--- config.mk ---
export PLATFORM = asap7
export DESIGN_NAME = sap_prog_loader_flat
export DESIGN_NICKNAME = d
export VERILOG_FILES = /design/src/rtl/sap_prog_loader_if.sv /design/src/rtl/sap_prog_loader.sv /design/src/flat_wrapper.sv
export SDC_FILE = /design/constraint.sdc
export NUM_CORES = 1
export LEC_CHECK = 0
export BUFFER_PORTS_ARGS = -buffer_cell BUFx2_ASAP7_75t_R
export CORE_ASPECT_RATIO = 0.5
export CORE_MARGIN = 1
export CORE_UTILIZATION = 54
export CORNER = TC
export DETAILED_ROUTE_END_ITERATION = 16
export GPL_TIMING_DRIVEN = 1
export PLACE_DENSITY = 0.84
export SLEW_MARGIN = 20
export SYNTH_ARGS = -nofsm -noshare
export SYNTH_HDL_FRONTEND = slang
export SYNTH_SLANG_ARGS = --single-unit
--- constraint.sdc ---
# times in ps, capacitances in fF
create_clock -name clk -period 330 [get_ports clk]
set_input_delay 49.5 -clock clk [delete_from_list [all_inputs] [get_ports clk]]
set_output_delay 49.5 -clock clk [all_outputs]
set_load 5 [all_outputs]
--- src/rtl/sap_prog_loader_if.sv ---
// Host word stream and SRAM port of the SAP-1 program loader.
// master is the loader side; slave is the host/SRAM side.
interface sap_prog_loader_if #(
    parameter int unsigned AW = 5,
    parameter int unsigned DW = 9
);
    logic          in_valid;
    logic [DW-1:0] in_data;
    logic          in_ready;
    logic [AW-1:0] mem_addr;
    logic [DW-1:0] mem_wdata;
    logic          mem_we_n;
    logic          mem_ce_n;
    logic [DW-1:0] mem_rdata;

    modport master (
        input  in_valid, in_data, mem_rdata,
        output in_ready, mem_addr, mem_wdata, mem_we_n, mem_ce_n
    );

    modport slave (
        output in_valid, in_data, mem_rdata,
        input  in_ready, mem_addr, mem_wdata, mem_we_n, mem_ce_n
    );
endinterface

--- src/rtl/sap_prog_loader.sv ---
// Loads the SAP-1 SRAM from a host stream, checks the checksum, reads the
// memory back to verify it, and only then releases the CPU from reset.
module sap_prog_loader #(
    parameter int unsigned DEPTH = 16,
    parameter int unsigned AW    = 5,
    parameter int unsigned DW    = 9
) (
    input  logic              clk,
    input  logic              rst,
    input  logic              start,
    sap_prog_loader_if.master bus,
    output logic              cpu_rst,
    output logic              busy,
    output logic              done,
    output logic              error,
    output logic [1:0]        err_code
);
    // One extra count value marks "all words read, compare pending".
    localparam int unsigned CW = $clog2(DEPTH + 1);
    localparam logic [CW-1:0] LastIdx = CW'(DEPTH - 1);
    localparam logic [CW-1:0] AllRead = CW'(DEPTH);

    typedef enum logic [2:0] {StIdle, StLoad, StCheck, StVerify, StDone, StError} state_e;

    state_e        state_q, state_d;
    logic [CW-1:0] count_q, count_d;
    logic [DW-1:0] load_sum_q, load_sum_d;
    logic [DW-1:0] rd_sum_q, rd_sum_d;
    logic [AW-1:0] addr_q, addr_d;
    logic [DW-1:0] wdata_q, wdata_d;
    logic          we_n_q, we_n_d;
    logic          ce_n_q, ce_n_d;
    logic [1:0]    err_q, err_d;
    logic          in_ready;
    logic          accept;

    assign in_ready = (state_q == StLoad) || (state_q == StCheck);
    assign accept   = bus.in_valid & in_ready;

    assign bus.in_ready  = in_ready;
    assign bus.mem_addr  = addr_q;
    assign bus.mem_wdata = wdata_q;
    assign bus.mem_we_n  = we_n_q;
    assign bus.mem_ce_n  = ce_n_q;

    assign busy     = (state_q == StLoad) || (state_q == StCheck) || (state_q == StVerify);
    assign done     = (state_q == StDone);
    assign error    = (state_q == StError);
    assign cpu_rst  = (state_q != StDone);
    assign err_code = err_q;

    always_comb begin
        state_d    = state_q;
        count_d    = count_q;
        load_sum_d = load_sum_q;
        rd_sum_d   = rd_sum_q;
        addr_d     = addr_q;
        wdata_d    = wdata_q;
        we_n_d     = 1'b1;
        ce_n_d     = 1'b1;
        err_d      = err_q;
        unique case (state_q)
            StIdle, StDone, StError: begin
                if (start) begin
                    state_d    = StLoad;
                    count_d    = '0;
                    load_sum_d = '0;
                    rd_sum_d   = '0;
                    err_d      = 2'b00;
                end
            end
            StLoad: begin
                if (accept) begin
                    addr_d     = AW'(count_q);
                    wdata_d    = bus.in_data;
                    we_n_d     = 1'b0;
                    count_d    = count_q + 1'b1;
                    load_sum_d = load_sum_q + bus.in_data;
                    if (count_q == LastIdx) state_d = StCheck;
                end
            end
            StCheck: begin
                if (accept) begin
                    if (bus.in_data == load_sum_q) begin
                        state_d  = StVerify;
                        count_d  = '0;
                        rd_sum_d = '0;
                        addr_d   = '0;
                        ce_n_d   = 1'b0;
                    end else begin
                        state_d = StError;
                        err_d   = 2'b01;
                    end
                end
            end
            StVerify: begin
                if (count_q == AllRead) begin
                    if (rd_sum_q == load_sum_q) begin
                        state_d = StDone;
                    end else begin
                        state_d = StError;
                        err_d   = 2'b10;
                    end
                end else begin
                    // Read data is combinational, so it is summed at the end of its own cycle.
                    rd_sum_d = rd_sum_q + bus.mem_rdata;
                    count_d  = count_q + 1'b1;
                    if (count_q != LastIdx) begin
                        addr_d = AW'(count_q + 1'b1);
                        ce_n_d = 1'b0;
                    end
                end
            end
            default: state_d = StIdle;
        endcase
    end

    always_ff @(posedge clk) begin
        if (rst) begin
            state_q    <= StIdle;
            count_q    <= '0;
            load_sum_q <= '0;
            rd_sum_q   <= '0;
            addr_q     <= '0;
            wdata_q    <= '0;
            we_n_q     <= 1'b1;
            ce_n_q     <= 1'b1;
            err_q      <= 2'b00;
        end else begin
            state_q    <= state_d;
            count_q    <= count_d;
            load_sum_q <= load_sum_d;
            rd_sum_q   <= rd_sum_d;
            addr_q     <= addr_d;
            wdata_q    <= wdata_d;
            we_n_q     <= we_n_d;
            ce_n_q     <= ce_n_d;
            err_q      <= err_d;
        end
    end
endmodule

--- src/flat_wrapper.sv ---
// flat-port wrapper written by rule: the top's interface ports become plain ports
module sap_prog_loader_flat 
#(
    parameter int unsigned DEPTH = 16,
    parameter int unsigned AW    = 5,
    parameter int unsigned DW    = 9
)
  (clk, rst, start, cpu_rst, busy, done, error, err_code, bus_in_valid, bus_in_data, bus_mem_rdata, bus_in_ready, bus_mem_addr, bus_mem_wdata, bus_mem_we_n, bus_mem_ce_n);
  sap_prog_loader_if #(.AW(AW), .DW(DW)) bus_i ();
  input  logic clk;
  input  logic rst;
  input  logic start;
  output logic cpu_rst;
  output logic busy;
  output logic done;
  output logic error;
  output logic [1:0] err_code;
  input wire logic [$bits(bus_i.in_valid)-1:0] bus_in_valid;
  input wire logic [$bits(bus_i.in_data)-1:0] bus_in_data;
  input wire logic [$bits(bus_i.mem_rdata)-1:0] bus_mem_rdata;
  output wire logic [$bits(bus_i.in_ready)-1:0] bus_in_ready;
  output wire logic [$bits(bus_i.mem_addr)-1:0] bus_mem_addr;
  output wire logic [$bits(bus_i.mem_wdata)-1:0] bus_mem_wdata;
  output wire logic [$bits(bus_i.mem_we_n)-1:0] bus_mem_we_n;
  output wire logic [$bits(bus_i.mem_ce_n)-1:0] bus_mem_ce_n;
  assign bus_i.in_valid = bus_in_valid;
  assign bus_i.in_data = bus_in_data;
  assign bus_i.mem_rdata = bus_mem_rdata;
  assign bus_in_ready = bus_i.in_ready;
  assign bus_mem_addr = bus_i.mem_addr;
  assign bus_mem_wdata = bus_i.mem_wdata;
  assign bus_mem_we_n = bus_i.mem_we_n;
  assign bus_mem_ce_n = bus_i.mem_ce_n;
  sap_prog_loader #(.DEPTH(DEPTH), .AW(AW), .DW(DW)) u_core (.clk(clk), .rst(rst), .start(start), .bus(bus_i), .cpu_rst(cpu_rst), .busy(busy), .done(done), .error(error), .err_code(err_code));
endmodule
After elaboration in Yosys (flattened, before gate mapping)
Cells that the tools add are included.
Widths: inputs -> output; s select.
- add/subtract/negate cells: 3
- multiply operators: 0
- divide/modulo/power cells: 0
- order comparisons: 0
- eq/ne operators: 21
- shift operators: 0
- multiplexer cells: 37
- bitwise gates (word level): 2
- reduce and logical (&&, ||, !) cells: 16
- operator list (cell ; number):
    $mux 9 ; 5
    $mux 5 ; 8
    $pmux 9 s3 ; 1
    $pmux 5 s4 ; 1
    $add 9x9->9 ; 2
    $eq 9x9->1 ; 2
    $mux 3 ; 6
    $pmux 9 s2 ; 1
    $reduce_and 6->1 ; 3
    $ne 2x2->1 const B ; 8
    $pmux 5 s3 ; 1
    $pmux 3 s4 ; 1
    $mux 2 ; 5
    $reduce_and 5->1 ; 2
    $eq 3x2->1 const B ; 2
    $eq 3x3->1 const B ; 2
    $mux 1 ; 6
    $pmux 2 s3 ; 1
    $reduce_bool 3->1 ; 2
    $add 5x1->5 const B ; 1
    $eq 5x4->1 const B ; 1
    $eq 5x5->1 const B ; 1
    $ne 5x4->1 const B ; 1
    $ne 2x1->1 const B ; 2
    13 further kinds ; 14
- register bits after elaboration: 44
- latch bits: 0
- bits in writable memories: 0
- bits in read-only memories: 0
- input bits: 22
- output and inout bits: 23
- word-level logic and storage cells: 88
- memories kept: 0

Logic depth before layout (Yosys ltp)
Gate-level depths: netlist of run 1.
- depth after elaboration: 5
- mapped depth: 11
- depth with buffers taken out: 11

Worst setup path before layout of run 1
Ideal clock, no wire load.
- path kind: reg-to-reg
- start: register u_core.load_sum_q[0]
- end: register u_core.load_sum_q[8]
- setup time: 6.3 ps
- arrival: 360.3 ps
- data required time: 323.7 ps
- slack: -36.6 ps
- cell stages (with the launch flop): 11
- path buffers: 0
- clock period less this slack: 366.6 ps
- path through: DFFHQNx1 INVx1 NAND2x1 FAx1 INVx1 MAJx2 AO221x1 AO221x1 OA211x2 OA211x2 OR3x1
- word-level cells in the longest chain between the ends: 3
- RTL lines (what ; line ; source):
    from (decl) ; sap_prog_loader.sv:27 ; logic [DW-1:0] load_sum_q, load_sum_d;
    from (signal assigned) ; sap_prog_loader.sv:132 ; load_sum_q <= load_sum_d;
    $add 9x9->9 ; sap_prog_loader.sv:78 ; load_sum_d = load_sum_q + bus.in_data;
    $mux 9 ; sap_prog_loader.sv:73 ; if (accept) begin
    $pmux 9 s2 ; sap_prog_loader.sv:62 ; unique case (state_q)
No other way between the ends. The select of a mux whose other input is x is not followed.
A chain may end at the register's enable or synchronous reset.

Worst setup path after layout of run 1
- start: register u_core.rd_sum_q[0]
- end: register u_core.rd_sum_q[7]
- word-level cells in the longest chain between the ends: 3
- RTL lines (what ; line ; source):
    from (decl) ; sap_prog_loader.sv:28 ; logic [DW-1:0] rd_sum_q, rd_sum_d;
    from (signal assigned) ; sap_prog_loader.sv:133 ; rd_sum_q <= rd_sum_d;
    $add 9x9->9 ; sap_prog_loader.sv:106 ; rd_sum_d = rd_sum_q + bus.mem_rdata;
    $mux 9 ; sap_prog_loader.sv:97 ; if (count_q == AllRead) begin
    $pmux 9 s3 ; sap_prog_loader.sv:62 ;
No other way between the ends. The select of a mux whose other input is x is not followed.

==> metrics.log, run 1 <==
[metrics] worst-margin pin slew: 133 ps
[metrics] gate family responsible for the most delay along the worst path: adder cells
[metrics] Die Area: 134 sq um
[metrics] area post-placement: 54.9 sq um
[metrics] total number of vias: 3713
[metrics] reg2reg setup slack: -14 ps
[metrics] Floorplan Core Area: 86.8 sq um
[metrics] maximum number of pins on one net before global-route repair: 22
[metrics] Reg2Reg Capture Point: u_core.rd_sum_q[7]
[metrics] Die Span Y: 8.71 um
[metrics] logic depth of the worst path, buffers included: 11
[metrics] layout cell share with drive strength beyond 1: 0.428
[metrics] post-synth top area share: 0.264
[metrics] number of max-capacitance violations reported: 0
[metrics] count of buffers inserted at the top-level ports: 44
[metrics] clock latency reported for the late side of the worst-skew pair: 59 ps
[metrics] fin area: 56.3 sq um
[metrics] layout overhead on the synthesized area: 15.7%
[metrics] slack of the critical path: -14.2 ps
[metrics] sequential share of the synthesized area: 0.264
[metrics] number of buffers inserted by hold repair at cts: 0
[metrics] final core area utilization: 0.649
[metrics] origin of the critical flop-to-flop path: u_core.rd_sum_q[0]
[metrics] Detailed Route WL: 921 um
[metrics] Worst setup endpoint: u_core.rd_sum_q[7]
[metrics] setup repair after global routing missed its margin: true
[metrics] Setup Total Neg Slack: -19.5 ps
[metrics] Post-route DRC: 0
[metrics] Setup Viol. Count Final: 3
[metrics] number of placed instances, taps included: 520
[metrics] failing checks: negative setup slack
[metrics] FFs w/ async S/R, synth: 0
[metrics] time the final worst path needs with I/O delays and setup: 344 ps
[metrics] wire length of the first global-routing pass: 1520 um
[metrics] cell area after synthesis: 48.6 sq um
[metrics] Crit Path Max Fanout: 2
[metrics] number of flip-flops and latches in the synthesized netlist: 44
[metrics] TritonCTS Buffers: 5
[metrics] Required @ worst endpoint: 377 ps
[metrics] final hold violations: 0
[metrics] power per cell area: 13200 nW/um^2
[metrics] final routed wire length divided by cell count: 1.72 um
[metrics] Adder-Cell Fraction of Synth Area: 0.0546
[metrics] crit path cell chain: INVx1, NAND2x1, FAx1, FAx1, INVx1, MAJx2, AO221x1, NAND2x1, XNOR2x2, OA211x2, AOI211x1
[metrics] Max IR drop VDD: 4.20 mV
[metrics] count of routing violations after the opening detailed-route iteration: 73
[metrics] number of warnings issued by yosys: 1
[metrics] total I/O pin count: 45
[metrics] cell type with the highest aggregate area in the netlist: DFFHQNx1_ASAP7_75t_R
[metrics] combinational family with the most area after synthesis: compound AO/OA/AOI/OAI gates
[metrics] clock skew: 3.49 ps
[metrics] depth of the worst register-to-register path: 11
[metrics] most numerous cell types in the synthesized netlist: 62 x INVx1_ASAP7_75t_R, 44 x DFFHQNx1_ASAP7_75t_R, 39 x NAND2x1_ASAP7_75t_R
[metrics] share of synthesized cell area in and, or, nand and nor gates: 0.242
[metrics] Initial Utilization: 0.560
[metrics] global-route congestion overflow total: 0
[metrics] area fraction in compound gates after synthesis: 0.251
[metrics] count of TritonRoute iterations in the first routing pass: 4
[metrics] kind of capture point of the worst setup path: flop
[metrics] number of nets in the final layout: 511
[metrics] post-detailed-route count of antenna-violating nets: 0
[metrics] share of the clock period used by the worst path: 1.04
[metrics] num rows: 24
[metrics] Final Max Tran Viols: 0
[metrics] kind of critical path: reg2reg
[metrics] all-layer global routing usage: 0.0861
[metrics] worst max-slew margin expressed relative to the limit: 0.584
[metrics] number of instances in the synthesized netlist: 411
[metrics] CTS tree: built
[metrics] via density per instance: 6.95
[metrics] Root Buffer: BUFx4_ASAP7_75t_R
[metrics] worst path arrival time: 391 ps
[metrics] worst hold path type: in2reg
[metrics] most area-consuming cells after synthesis: DFFHQNx1_ASAP7_75t_R 26%, NAND2x1_ASAP7_75t_R 7.0%, INVx1_ASAP7_75t_R 5.6%
[metrics] gp weighted congestion: 0.552
[metrics] nature of the critical path startpoint: flop
[metrics] distinct cell type count of the synthesized netlist: 36
[metrics] number of buffers and inverters on the critical path: 2
[metrics] deepest clock path buffer count: 2
[metrics] most frequently used cell type in the post-synthesis netlist: INVx1_ASAP7_75t_R
[metrics] synthesized net count: 437
[metrics] Layout Cells excl Fill: 534
[metrics] run status: finished, violations left
[metrics] pre-CTS WS: -24.5 ps
[metrics] CP max stage cell: DFFHQNx1_ASAP7_75t_R
[metrics] overall die width: 15.4 um
[metrics] Static Leakage: 56.0 nW
[metrics] CTS HTree Levels: 2
[metrics] delay of the slowest cell on the worst path: 59 ps
[metrics] diodes inserted: 0
[metrics] max frequency: 2.91 GHz
[metrics] start point of the critical path: u_core.rd_sum_q[0]
[metrics] xor and xnor fraction of the mapped netlist area: 0.0869
[metrics] number of global-route vias before repair: 3394
[metrics] hpwl dp: 729 um
[metrics] mean area per synthesized cell: 0.118 sq um
[metrics] Sink Count: 44
[metrics] Top FF cell, synth: DFFHQNx1_ASAP7_75t_R
[metrics] Clock transition at path regs: 27 ps
-- layout by cell type, fill, tap and decap left out, drive strengths merged --
cell    count
AND2       18
AND3       27
AND4        2
AND5        1
AO21       23
AO22        6
AO221       7
AO222       2
AO32        2
AOI21      11
AOI211      1
BUF        96
DFFHQN     44
FA          4
INV        67
MAJ        14
NAND2      40
NAND3       2
NOR2       12
OA21       23
OA211      20
OAI21       4
OAI22       8
OR2         5
OR3        14
OR4         4
OR5         3
XNOR2       7
XOR2       19
-- worst min-delay path by stage --
stage,start,end,slack (ps),cells after the start
finish,rst,u_core.load_sum_q[7],30,3
global route,bus_mem_rdata[8],u_core.rd_sum_q[8],30,4
CTS,rst,u_core.load_sum_q[7],30,3
detailed placement,u_core.rd_sum_q[7],u_core.rd_sum_q[7],74,1
global placement,u_core.rd_sum_q[7],u_core.rd_sum_q[7],72,1
floorplan,bus_in_data[0],u_core.bus.mem_wdata[0],60,1
-- state kept, by name (all words and copies together), names as in the netlist --
register,cells
u_core.bus.mem_ce_n,1
u_core.bus.mem_addr,5
u_core.err_code,2
u_core.count_q,5
u_core.bus.mem_wdata,9
u_core.rd_sum_q,9
u_core.load_sum_q,9
u_core.bus.mem_we_n,1
u_core.state_q,3
-- per-stage QoR --
step                      total power, mW  hold slack, ps
after CTS                           0.740            29.5
after detailed placement            0.652            74.4
after floorplan                     0.573            60.3
final                               0.741            29.9
after global routing                0.767            30.1
after global placement              0.649            71.9
-- layer usage --
| layer | share of wire | vias to the layer above | routed length (um) | global-route usage |
|---|---|---|---|---|
| M1 | - | 1524 | - | - |
| M2 | 0.42 | 1949 | 387 | 0.213 |
| M3 | 0.44 | 199 | 408 | 0.152 |
| M4 | 0.10 | 41 | 92 | 0.0255 |
| M5 | 0.035 | 0 | 32 | 0.0276 |
| M6 | 0 | 0 | 0 | 0 |
| M7 | 0 | - | 0 | 0 |
-- worst register-to-register path: stages (launching register included) --
cell and delay (ps):
DFFHQNx1_ASAP7_75t_R 59, INVx1_ASAP7_75t_R 13, NAND2x1_ASAP7_75t_R 15, FAx1_ASAP7_75t_R 31, FAx1_ASAP7_75t_R 38, INVx1_ASAP7_75t_R 17
MAJx2_ASAP7_75t_R 32, AO221x1_ASAP7_75t_R 31, NAND2x1_ASAP7_75t_R 13, XNOR2x2_ASAP7_75t_R 37, OA211x2_ASAP7_75t_R 32, AOI211x1_ASAP7_75t_R 16
-- final cells by class --
cell class | count | area, sq um
clock buffers | 6 | 0.627
clock inverters | 2 | 0.175
fillers | 445 | 30.5
inverters | 65 | 2.90
multi-input cells | 279 | 30.9
flip-flops and latches | 44 | 12.8
well taps | 48 | 1.40
repair buffers | 90 | 7.44
-- logic make-up (layout without fill, tap and decap cells) --
group                    count (synthesis)  after routing
XOR/XNOR                                26             26
adder cells (fa/ha/maj)                 18             18
buffers and inverters                   88            163
AND/OR/NAND/NOR                        128            128
AO/OA/AOI/OAI                          107            107
flip-flops                              44             44
-- power by group --
part | internal, mW | total, mW | leakage, nW | switching [mW]
logic | 0.191 | 0.420 | 45.4 | 0.229
registers | 0.210 | 0.227 | 9.70 | 0.0172
clock network | 0.0363 | 0.0931 | 0.938 | 0.0568
-- repair_timing --
action | in CTS | in global routing
gates resized for setup | 0 | 2
setup endpoints to repair | 4 | 6
setup buffers | 2 | 4
pin swaps | 5 | 12
(Power assumes the default switching activity.)
==> run 2, diff against run 1 <==
CORE_ASPECT_RATIO = 1.2   (was 0.5)
==> run 2 against run 1 <==
The run still ends with negative setup slack unresolved. Critical path depth is the same. Sequential power is essentially flat. Hold slack lost 2.4 ps. Combinational power grew 1%. Maximum frequency shrank 0.41%. Clock power grew 6.0%. Sequential share of layout area shrank 0.52 points. Cell count grew 6.4%. First-iteration DRC count shrank 11%. Cell area grew 2.4%. Total power grew 1.5%. Via count grew 2.9%. Critical path type unchanged. Critical endpoint unchanged. Largest cell class unchanged.
==> metrics.log, run 2 (same netlist as run 1, synthesis figures left out) <==
[metrics] number of nets in the final layout: 517
[metrics] number of buffers inserted by hold repair at cts: 0
[metrics] run status: finished, violations left
[metrics] count of buffers inserted at the top-level ports: 44
[metrics] Worst setup endpoint: u_core.rd_sum_q[7]
[metrics] Clock transition at path regs: 42 ps
[metrics] power per cell area: 13000 nW/um^2
[metrics] layout cell share with drive strength beyond 1: 0.439
[metrics] layout overhead on the synthesized area: 18.5%
[metrics] Setup Viol. Count Final: 4
[metrics] kind of critical path: reg2reg
[metrics] total number of vias: 3822
[metrics] Max IR drop VDD: 4.05 mV
[metrics] depth of the worst register-to-register path: 11
[metrics] Die Span Y: 12.4 um
[metrics] maximum number of pins on one net before global-route repair: 18
[metrics] overall die width: 10.7 um
[metrics] Setup Total Neg Slack: -40.1 ps
[metrics] deepest clock path buffer count: 2
[metrics] most common cell after layout, fill and taps aside: INVx1_ASAP7_75t_R
[metrics] clock latency reported for the late side of the worst-skew pair: 57 ps
[metrics] count of routing violations after the opening detailed-route iteration: 65
[metrics] wire length of the first global-routing pass: 1560 um
[metrics] share of the clock period used by the worst path: 1.05
[metrics] commonest cells after routing, fill and taps aside: 62 x INVx1_ASAP7_75t_R, 49 x BUFx2_ASAP7_75t_R, 49 x BUFx3_ASAP7_75t_R
[metrics] gp weighted congestion: 0.614
[metrics] number of global-route vias before repair: 3631
[metrics] Crit Path Max Fanout: 2
[metrics] reg2reg setup slack: -16 ps
[metrics] failing checks: negative setup slack
[metrics] Static Leakage: 56.8 nW
[metrics] origin of the critical flop-to-flop path: u_core.rd_sum_q[0]
[metrics] CTS HTree Levels: 2
[metrics] Detailed Route WL: 933 um
[metrics] tightest hold margin: 27.5 ps
[metrics] worst hold path type: in2reg
[metrics] worst path arrival time: 386 ps
[metrics] hpwl dp: 744 um
[metrics] kind of capture point of the worst setup path: flop
[metrics] final hold violations: 0
[metrics] all-layer global routing usage: 0.0897
[metrics] worst-margin pin slew: 117 ps
[metrics] Sink Count: 44
[metrics] count of TritonRoute iterations in the first routing pass: 3
[metrics] setup repair after global routing missed its margin: true
[metrics] Reg2Reg Capture Point: u_core.rd_sum_q[7]
[metrics] post-detailed-route count of antenna-violating nets: 0
[metrics] start point of the critical path: u_core.rd_sum_q[0]
[metrics] Floorplan Core Area: 88.1 sq um
[metrics] Post-route DRC: 0
[metrics] Die Area: 132 sq um
[metrics] global-route congestion overflow total: 0
[metrics] final routed wire length divided by cell count: 1.64 um
[metrics] Final Max Tran Viols: 0
[metrics] CTS tree: built
[metrics] worst max-slew margin expressed relative to the limit: 0.633
[metrics] slack of the critical path: -15.6 ps
[metrics] TritonCTS Buffers: 5
[metrics] number of placed instances, taps included: 554
[metrics] Root Buffer: BUFx2_ASAP7_75t_R
[metrics] total I/O pin count: 45
[metrics] nature of the critical path startpoint: flop
[metrics] Layout Cells excl Fill: 568
[metrics] number of max-capacitance violations reported: 0
[metrics] clock skew: 5.55 ps
[metrics] Initial Utilization: 0.552
[metrics] via density per instance: 6.73
[metrics] Required @ worst endpoint: 371 ps
[metrics] time the final worst path needs with I/O delays and setup: 346 ps
[metrics] final core area utilization: 0.654
[metrics] overall power of the completed layout: 752 uW
[metrics] num rows: 38
[metrics] diodes inserted: 0
[metrics] max frequency: 2.89 GHz
-- run 2: cell types whose count changed in the layout (fill, tap and decap cells not counted), sizes merged --
| cell | delta |
|---|---|
| BUF | +8 |
| INV | -2 |
-- run 2: power breakdown --
group / internal [mW] / total, mW / switching, mW
combinational: 0.196 / 0.425 / 0.229
clock: 0.0462 / 0.0987 / 0.0525
sequential: 0.210 / 0.228 / 0.0178
total: 0.452 / 0.752 / 0.299
-- run 2: metrics by stage --
stage               worst slack (ps)  area, sq um
floorplan                      -26.7         48.6
global placement               -14.1         56.2
detailed placement             -18.6         56.2
CTS                            -15.0         57.4
global route                   -28.0         57.6
finish                         -15.6         57.6
-- run 2: what timing repair did --
item / 4_1_cts / 5_1_grt
setup buffers: 3 / 3
pin swaps: 6 / 13
resized for setup: 0 / 2
endpoints found under the setup margin: 5 / 14
-- run 2: cell type report --
| class | instances | area, sq um |
|---|---|---|
| tap | 76 | 2.22 |
| multi-input combinational | 279 | 30.9 |
| inverter | 65 | 2.90 |
| clock buffer | 8 | 0.889 |
| sequential | 44 | 12.8 |
| fill | 460 | 30.4 |
| timing repair buffer | 96 | 7.93 |
-- run 2: worst max-delay path, stage by stage (launching register included) --
cell and delay (ps):
DFFHQNx1_ASAP7_75t_R 62, INVx1_ASAP7_75t_R 12, NAND2x1_ASAP7_75t_R 15, FAx1_ASAP7_75t_R 28
FAx1_ASAP7_75t_R 37, INVx1_ASAP7_75t_R 16, MAJx2_ASAP7_75t_R 31, AO221x1_ASAP7_75t_R 31
NAND2x1_ASAP7_75t_R 13, XNOR2x2_ASAP7_75t_R 37, OA211x2_ASAP7_75t_R 32, AOI211x1_ASAP7_75t_R 15
-- run 2: routing by layer --
layer	vias up	GRT usage	routed length (um)
M7	-	0	0
M6	0	0	0
M5	0	0.0255	29
M4	31	0.0202	66
M3	171	0.204	491
M2	2083	0.183	345
M1	1537	-	-
-- run 2: how the worst min path moves through the flow --
stage / start / endpoint / depth (start not counted)
after detailed placement: u_core.rd_sum_q[7] / u_core.rd_sum_q[7] / 1
after floorplan: bus_in_data[0] / u_core.bus.mem_wdata[0] / 1
after global routing: rst / u_core.load_sum_q[7] / 3
after global placement: u_core.rd_sum_q[7] / u_core.rd_sum_q[7] / 1
final: rst / u_core.load_sum_q[7] / 3
after CTS: rst / u_core.load_sum_q[7] / 3
